<file path="src/rtl/instr_fetch.sv">
// Instruction fetch unit: word fetch over req/ack, valid/ready handoff to decode, branch redirect.
// Optional IFETCH_ALIGN_CHK_EN: misaligned branch targets raise fetch_err and are ignored.
module instr_fetch #(
   parameter int unsigned       XLEN     = 32,
   parameter logic [XLEN-1:0]   RESET_PC = '0
) (
   input  logic            clock,
   input  logic            reset,
   output logic            imem_req,
   output logic [XLEN-1:0] imem_addr,
   input  logic            imem_ack,
   input  logic [31:0]     imem_rdata,
   input  logic            brnch,
   input  logic [XLEN-1:0] brnch_tgt,
   output logic            instr_valid,
   input  logic            instr_ready,
   output logic [31:0]     instr,
   output logic [6:0]      opcode,
   output logic [XLEN-1:0] pc,
   output logic            fetch_err
);

   localparam logic [1:0]  ST_FETCH = 2'd0;
   localparam logic [1:0]  ST_HOLD  = 2'd1;
   localparam logic [1:0]  ST_DRAIN = 2'd2;
   localparam logic [31:0] NOP      = 32'h0000_0013;

   logic [1:0]      state_q, state_d;
   logic [XLEN-1:0] pc_fetch_q, pc_fetch_d;
   logic [XLEN-1:0] drain_addr_q, drain_addr_d;
   logic [XLEN-1:0] pc_q, pc_d;
   logic [31:0]     instr_q, instr_d;
   logic            valid_q, valid_d;
   logic            brnch_take_c;
   logic [XLEN-1:0] tgt_c;

`ifdef IFETCH_ALIGN_CHK_EN
   logic fetch_err_q, fetch_err_d;
   logic misalign_c;

   // A misaligned target is reported and otherwise dropped.
   assign misalign_c   = brnch && (brnch_tgt[1:0] != 2'b00);
   assign brnch_take_c = brnch && !misalign_c;
   assign tgt_c        = brnch_tgt;
   assign fetch_err_d  = misalign_c;
   assign fetch_err    = fetch_err_q;

   always_ff @(posedge clock) begin
      if (reset) fetch_err_q <= 1'b0;
      else       fetch_err_q <= fetch_err_d;
   end
`else
   // Low two target bits are cleared so pc_fetch stays word aligned.
   assign brnch_take_c = brnch;
   assign tgt_c        = brnch_tgt & ~XLEN'(3);
   assign fetch_err    = 1'b0;
`endif

   assign imem_req    = ((state_q == ST_FETCH) || (state_q == ST_DRAIN)) && !reset;
   assign imem_addr   = (state_q == ST_DRAIN) ? drain_addr_q : pc_fetch_q;
   assign instr_valid = valid_q;
   assign instr       = instr_q;
   assign opcode      = instr_q[6:0];
   assign pc          = pc_q;

   always_comb begin
      state_d      = state_q;
      pc_fetch_d   = pc_fetch_q;
      drain_addr_d = drain_addr_q;
      pc_d         = pc_q;
      instr_d      = instr_q;
      valid_d      = valid_q;
      case (state_q)
         ST_FETCH: begin
            if (brnch_take_c) begin
               pc_fetch_d = tgt_c;
               // Without an ack the old request must still complete before refetching.
               if (!imem_ack) begin
                  drain_addr_d = pc_fetch_q;
                  state_d      = ST_DRAIN;
               end
            end else if (imem_ack) begin
               instr_d    = imem_rdata;
               pc_d       = pc_fetch_q;
               valid_d    = 1'b1;
               pc_fetch_d = pc_fetch_q + XLEN'(4);
               state_d    = ST_HOLD;
            end
         end
         ST_HOLD: begin
            if (brnch_take_c) begin
               valid_d    = 1'b0;
               pc_fetch_d = tgt_c;
               state_d    = ST_FETCH;
            end else if (instr_ready) begin
               valid_d = 1'b0;
               state_d = ST_FETCH;
            end
         end
         ST_DRAIN: begin
            if (brnch_take_c) pc_fetch_d = tgt_c;
            if (imem_ack)     state_d    = ST_FETCH;
         end
         default: begin
            valid_d = 1'b0;
            state_d = ST_FETCH;
         end
      endcase
   end

   always_ff @(posedge clock) begin
      if (reset) begin
         state_q      <= ST_FETCH;
         pc_fetch_q   <= RESET_PC;
         drain_addr_q <= RESET_PC;
         pc_q         <= RESET_PC;
         instr_q      <= NOP;
         valid_q      <= 1'b0;
      end else begin
         state_q      <= state_d;
         pc_fetch_q   <= pc_fetch_d;
         drain_addr_q <= drain_addr_d;
         pc_q         <= pc_d;
         instr_q      <= instr_d;
         valid_q      <= valid_d;
      end
   end

endmodule

</file>
<file path="config.mk">
export PLATFORM = ihp-sg13g2
export DESIGN_NAME = instr_fetch
export DESIGN_NICKNAME = d
export VERILOG_FILES = /design/src/rtl/instr_fetch.sv
export SDC_FILE = /design/constraint.sdc
export NUM_CORES = 1
export LEC_CHECK = 0
export BUFFER_PORTS_ARGS = -buffer_cell sg13g2_buf_2
export CAP_MARGIN = 20
export CORE_ASPECT_RATIO = 2
export CORE_MARGIN = 22
export CORE_UTILIZATION = 50
export DETAILED_ROUTE_END_ITERATION = 8
export GPL_ROUTABILITY_DRIVEN = 0
export PLACE_DENSITY = 0.76
export SETUP_SLACK_MARGIN = 0.5
export SKIP_CTS_REPAIR_TIMING = 1
export SYNTH_ARGS = -nofsm -noshare
export SYNTH_HDL_FRONTEND = slang
export SYNTH_SLANG_ARGS = --single-unit
</file>
<file path="constraint.sdc">
create_clock -name clock -period 1.3 [get_ports clock]
set_input_delay 0.195 -clock clock [delete_from_list [all_inputs] [get_ports clock]]
set_output_delay 0.195 -clock clock [all_outputs]
set_load 0.02 [all_outputs]
</file>
==> metrics.txt, run 1 <==
CTS tree=built; synthesis-to-layout area growth=65.4%; cell with the most instances after synthesis=nand2_1; CP delay by family, top=buffers and inverters; Util after Layout=84.4%; Seq cells post-synth=125; Post-DRT Antenna Nets=0; Unique masters post-synth=37; Max Cap Violations=0; Arr. time, crit path=1.26 ns; Slew Limit Fails=0; DRC=0; GRT Resource Usage Total=9.70%; cell mode on critical path=buf_8; sequential fraction of the synthesis area=49.4%; Slew @ Worst Pin=0.262 ns; Yosys top cell by area=dfrbpq_1; Rel. slew slack=89.6%; Die ar.=41400 um2; final wirelength=38.7 mm; 1st-pass router iterations=5; Setup Viol. Count Final=66; kind of critical path=flip-flop to primary output; Worst-path clk slew=0.02 ns; Avg Cell Area, Syn=15.9 um2; CTS root buffer=buf_8; Pleak=488 nW; Yosys Warn Count=1; diode count=0; ranking of synthesized cells by area=dfrbpq_1 49%, nand2_1 12%, a21oi_1 9.3%, mux2_1 4.5%, buf_8 3.2%; CTS H-tree depth=5; Worst Skew=0.00989 ns; Post-Layout Inst Area=20500 um2; CP bufs+invs=4; Core ar.=24300 um2; slowest stage delay, CP=0.24 ns; first-pass GRT wire length=45.1 mm; failing checks=max-fanout violations, negative setup slack; Post-synth top flop=dfrbpq_1; insertion delay to the later sink of the worst-skew pair=0.37 ns; WL/cell=30.5 um; critical path's slowest cell=dfrbpq_2; largest net degree at the start of global routing=17; Worst Path Max Fanout=8; setup TNS=-4.73 ns; detailed placement HPWL=23.4 mm; Worst Setup Start Kind=flip-flop; Critical Path RT=1.11 ns; CTS max path bufs=3; DP Area=15300 um2; status=finished with violations; worst hold path type=primary input to flip-flop; Vias=7567; die width=155 um; top cell type's share of synthesized area=49.4%; Die Y=267 um; Synth Instances=781; boundary pin count=175; worst-path cell chain=inv_8 -> nor2_2 -> buf_8 -> buf_1 -> mux2_2 -> buf_8; P per Cell Area=603 nW/um2; remaining global-route overflow=0; input/output buffers=167; Via-to-Cell Ratio=5.96; Initial Utilization=51.0%; clock sinks=125; Period minus WS final=1.46 ns; Final Worst Setup Slack=-0.156 ns; share of layout cells above drive strength 1=43.5%; vias in the first global route=6420; DR iter-0 viols=613; CTS Buf Count=49; peak supply drop=0.00951 V; Fin. Hold Viols=0; TAP cells=0; leading cell types by count after synthesis=210 x nand2_1, 127 x a21oi_1, 125 x dfrbpq_1, 48 x buf_1, 39 x o21ai_1; initial antenna violation count=0; # rows=58; fin crit share=112%; Final nets=1337; cell area after synthesis=12400 um2; Crit. End Element=primary output; RSZ-0062 raised after global routing=yes; max-fanout violation count=1; Max Freq=687 MHz
[power by group]
group / internal [mW] / total, mW / switching (mW)
Clock: 3.66 / 5.19 / 1.54
Combinational: 0.854 / 1.66 / 0.807
Sequential: 5.43 / 5.52 / 0.0892
Total: 9.94 / 12.4 / 2.43
[per-stage QoR]
step | std cells | hold slack (ns) | setup slack, ns | power [mW]
4_1_cts | 1174 | -0.0319 | -0.251 | 11.7
6_report | 1270 | 0.0297 | -0.156 | 12.4
3_5_place_dp | 1121 | 0.285 | -0.0653 | 6.56
5_1_grt | 1270 | 0.00864 | -0.223 | 12.7
2_1_floorplan | 909 | 0.251 | 0.0370 | 6.31
3_3_place_gp | 1121 | 0.281 | -0.0188 | 6.54
[path summary, 6_finish.rpt]
path | slack (ns) | cells after the start | to | start
setup / recovery | -0.16 | 6 | imem_addr[21] | state_q[1]
setup reg to reg | -0.09 | 10 | pc_fetch_q[28] | state_q[1]
hold / removal | 0.03 | 3 | instr[0] | imem_rdata[0]
hold reg to reg | 0.30 | 2 | drain_addr_q[22] | drain_addr_q[22]
[sequential cells by signal (all words and copies together) (netlist names)]
signal / count
instr: 32
drain_addr_q: 30
pc: 30
pc_fetch_q: 30
state_q: 2
instr_valid: 1
[cell families after synthesis]
family	after synthesis	share of synthesized area, %
muxes	32	4.70
buffers and inverters	107	9.51
DFF	125	49.4
and+or+nand+nor	330	22.2
other	2	0.117
AOI/OAI and AO/OA	185	14.1
[cells in the final DEF, fill, tap and decap left out, types with 3 or more instances in the layout]
cell             n
a21o_1           9
a21oi_1         61
a21oi_2         68
a22oi_1          5
and2_1          17
and3_1           4
and4_1           4
and4_2           3
buf_1          108
buf_16          39
buf_2          142
buf_4           11
buf_8          120
dfrbpq_1        91
dfrbpq_2        34
dlygate4sd3_1   32
inv_1           13
mux2_1           7
mux2_2          25
nand2_1        137
nand2_2         73
nand2b_1         5
nand3_1         12
nand4_1         12
nor2_1          14
nor2_2           9
nor3_1           7
nor3_2          10
nor4_2          10
o21ai_1         39
tiehi          125
tielo            5
[routing by layer]
| layer | track usage, % | up-vias | wire, um |
|---|---|---|---|
| Metal3 | 14.3 | 453 | 14500 |
| Metal2 | 25.4 | 3533 | 21100 |
| Metal5 | 0 | - | 17 |
| Metal4 | 0.292 | 4 | 3130 |
| Metal1 | - | 3577 | - |
[cell type report]
cell class | instances | area (um2)
Clock buffer | 50 | 1510
Clock inverter | 3 | 16.3
Fill cell | 746 | 3800
Inverter | 13 | 87.1
Multi-Input combinational cell | 547 | 5920
Sequential cell | 125 | 6190
Tie cell | 130 | 943
Timing Repair Buffer | 402 | 5840
[worst min-delay path: cells and delay by family]
family / cells / cell delay, ns
buffers and inverters: 1 / 0.05
AND/OR/NAND/NOR: 2 / 0.08
No activity file was read; power rests on OpenSTA's default activity.
==> run 2: changes to the inputs <==
==> constraint.sdc (replaced) <==
create_clock -name clock -period 1.3 [get_ports clock]
set_input_delay 0.065 -clock clock [delete_from_list [all_inputs] [get_ports clock]]
set_output_delay 0.065 -clock clock [all_outputs]
set_load 0.02 [all_outputs]
==> run 2 against run 1 <==
Net effect: the flow finishes with violations (negative hold slack, max-fanout violations, negative setup slack); global-route usage barely moved; wire length fell by 7.1%; non-clock buffer count rose by 8; die area is the same; utilization decreased by 3.8 points; final area decreased by 4.5%; sequential power is essentially flat; combinational power is 10% lower; clock skew is 0.00093 ns lower; via count is 1.6% lower; critical path type unchanged; largest cell class unchanged.
==> metrics.txt, run 2 (synthesis gave the netlist of run 1 again) <==
status=finished with violations (unchanged); failing checks=negative hold slack, max-fanout violations, negative setup slack (was max-fanout violations, negative setup slack); Fin Hold WS=-0.00200 ns (was 0.0297 ns); Sw Share=19.3% (was 19.7%); most common cell after layout, fill and taps aside=buf_2 (unchanged); Fin. Hold Viols=1 (was 0); Clk pwr share=42.6% (was 42.0%); P per Cell Area=621 nW/um2 (was 603 nW/um2); Pleak=501 nW (was 488 nW); TAP cells=0 (unchanged); Core ar.=24300 um2 (unchanged); # rows=58 (unchanged); max-fanout violation count=1 (unchanged); 1st-pass router iterations=4 (was 5); largest net degree at the start of global routing=17 (unchanged); kind of critical path=flip-flop to primary output (unchanged); Critical Path RT=1.24 ns (was 1.11 ns); first-pass GRT wire length=45.1 mm (about the same); detailed placement HPWL=23.3 mm (was 23.4 mm); initial antenna violation count=0 (unchanged); Initial Utilization=51.0% (unchanged); remaining global-route overflow=0 (unchanged); CTS tree=built (unchanged); CTS Buf Count=49 (unchanged); boundary pin count=175 (unchanged); CTS max path bufs=3 (unchanged); Arr. time, crit path=1.33 ns (was 1.26 ns); Rel. slew slack=90.7% (was 89.6%); Die ar.=41400 um2 (unchanged); Worst Setup Start Kind=flip-flop (unchanged); diode count=0 (unchanged); Final nets=1345 (was 1337); clock sinks=125 (unchanged); vias in the first global route=6494 (was 6420); Internal=9.82 mW (was 9.94 mW); CTS H-tree depth=5 (unchanged); Max Freq=715 MHz (was 687 MHz); DRC=0 (unchanged); logic gate share of total power=12.3% (was 13.4%); DP Worst Slack=0.0167 ns (was -0.0653 ns); Setup Viol. Count Final=29 (was 66); CTS root buffer=buf_8 (unchanged); NetSw=2.35 mW (was 2.43 mW); WL/cell=28.1 um (was 30.5 um); Period minus WS final=1.40 ns (was 1.46 ns); Slew @ Worst Pin=0.234 ns (was 0.262 ns); Slew Limit Fails=0 (unchanged); Worst Path Max Fanout=7 (was 8); setup TNS=-1.35 ns (was -4.73 ns); die width=155 um (unchanged); Via-to-Cell Ratio=5.82 (was 5.96); input/output buffers=167 (unchanged); share of layout cells above drive strength 1=34.0% (was 43.5%); Worst Skew=0.00896 ns (was 0.00989 ns); Worst-path clk slew=0.02 ns (about the same); DR iter-0 viols=549 (was 613); final wirelength=35.9 mm (was 38.7 mm); Final Worst Setup Slack=-0.0995 ns (was -0.156 ns); fin crit share=108% (was 112%); Die Y=267 um (unchanged); insertion delay to the later sink of the worst-skew pair=0.37 ns (about the same); Max Cap Violations=0 (unchanged); max FFs per register=32 (unchanged); Post-DRT Antenna Nets=0 (unchanged); GRT Resource Usage Total=9.68% (was 9.70%); Crit. End Element=primary output (unchanged); final-layout fill cell count=878 (was 746); most frequent cells in the layout=175 x buf_2, 159 x nand2_1, 125 x tiehi (was 142 x buf_2, 137 x nand2_1, 125 x tiehi); RSZ-0062 raised after global routing=yes (unchanged); Vias=7444 (was 7567); synthesis-to-layout area growth=57.9% (was 65.4%); Seq pwr share=45.2% (was 44.6%); worst hold path type=primary input to flip-flop (unchanged); peak supply drop=0.0114 V (was 0.00951 V)
## run 2: cell types whose count changed in the layout (fill, tap and decap cells not counted), sizes merged
| cell | before | now |
|---|---|---|
| buf | 420 | 405 |
| dlygate4sd3 | 32 | 55 |
## run 2: worst max-delay path, stage by stage (launching register included)
cell      delay (ns)
dfrbpq_2        0.21
buf_8           0.09
inv_8           0.02
nor2_2          0.11
buf_8           0.13
buf_1           0.09
mux2_1          0.20
buf_8           0.11
## run 2: final cells by class
| type | instances | area [um2] | area share (%) |
|---|---|---|---|
| Tie cell | 130 | 943 | 4.82 |
| Clock inverter | 3 | 16.3 | 0.0834 |
| Timing Repair Buffer | 410 | 5300 | 27.1 |
| Clock buffer | 50 | 1510 | 7.72 |
| Inverter | 13 | 88.9 | 0.454 |
| Multi-Input combinational cell | 547 | 5580 | 28.5 |
| Sequential cell | 125 | 6140 | 31.4 |
## run 2: final timing paths
check | startpoint | to | slack (ns) | cells past startpoint
setup / recovery | state_q[1] | imem_addr[31] | -0.1 | 7
hold / removal | brnch_tgt[24] | pc_fetch_q[24] | -0.002 | 5
setup reg to reg | state_q[0] | pc_fetch_q[18] | -0.04 | 9
hold reg to reg | pc[16] | pc[16] | 0.29 | 2
## run 2: routing by layer
| metal | wire length [um] | vias to the layer above | track usage (%) | share of wire (%) |
|---|---|---|---|---|
| Metal1 | - | 3605 | - | - |
| Metal2 | 19200 | 3409 | 25.8 | 53 |
| Metal3 | 13600 | 424 | 13.8 | 38 |
| Metal4 | 3180 | 6 | 0.379 | 8.8 |
| Metal5 | 22 | - | 0 | 0.061 |
## run 2: power groups by stage
| stage | Sequential, mW | Clock (mW) | Combinational (mW) |
|---|---|---|---|
| final | 5.49 | 5.18 | 1.49 |
| after global routing | 5.50 | 5.39 | 1.60 |
| after CTS | 5.48 | 5.16 | 1.00 |
| after detailed placement | 5.52 | 0 | 0.995 |
| after global placement | 5.52 | 0 | 0.986 |
| after floorplan | 5.55 | 0 | 0.747 |
## run 2: per-stage QoR
step	utilization, %	area (um2)	power, mW	hold slack, ns	std cells
after CTS	68.2	16600	11.7	-0.165	1173
after floorplan	-	14000	6.29	0.121	909
after global routing	80.6	19600	12.5	-0.00799	1278
final	80.6	19600	12.2	-0.00200	1278
after global placement	61.9	15100	6.50	0.219	1120
after detailed placement	61.9	15100	6.52	0.223	1120
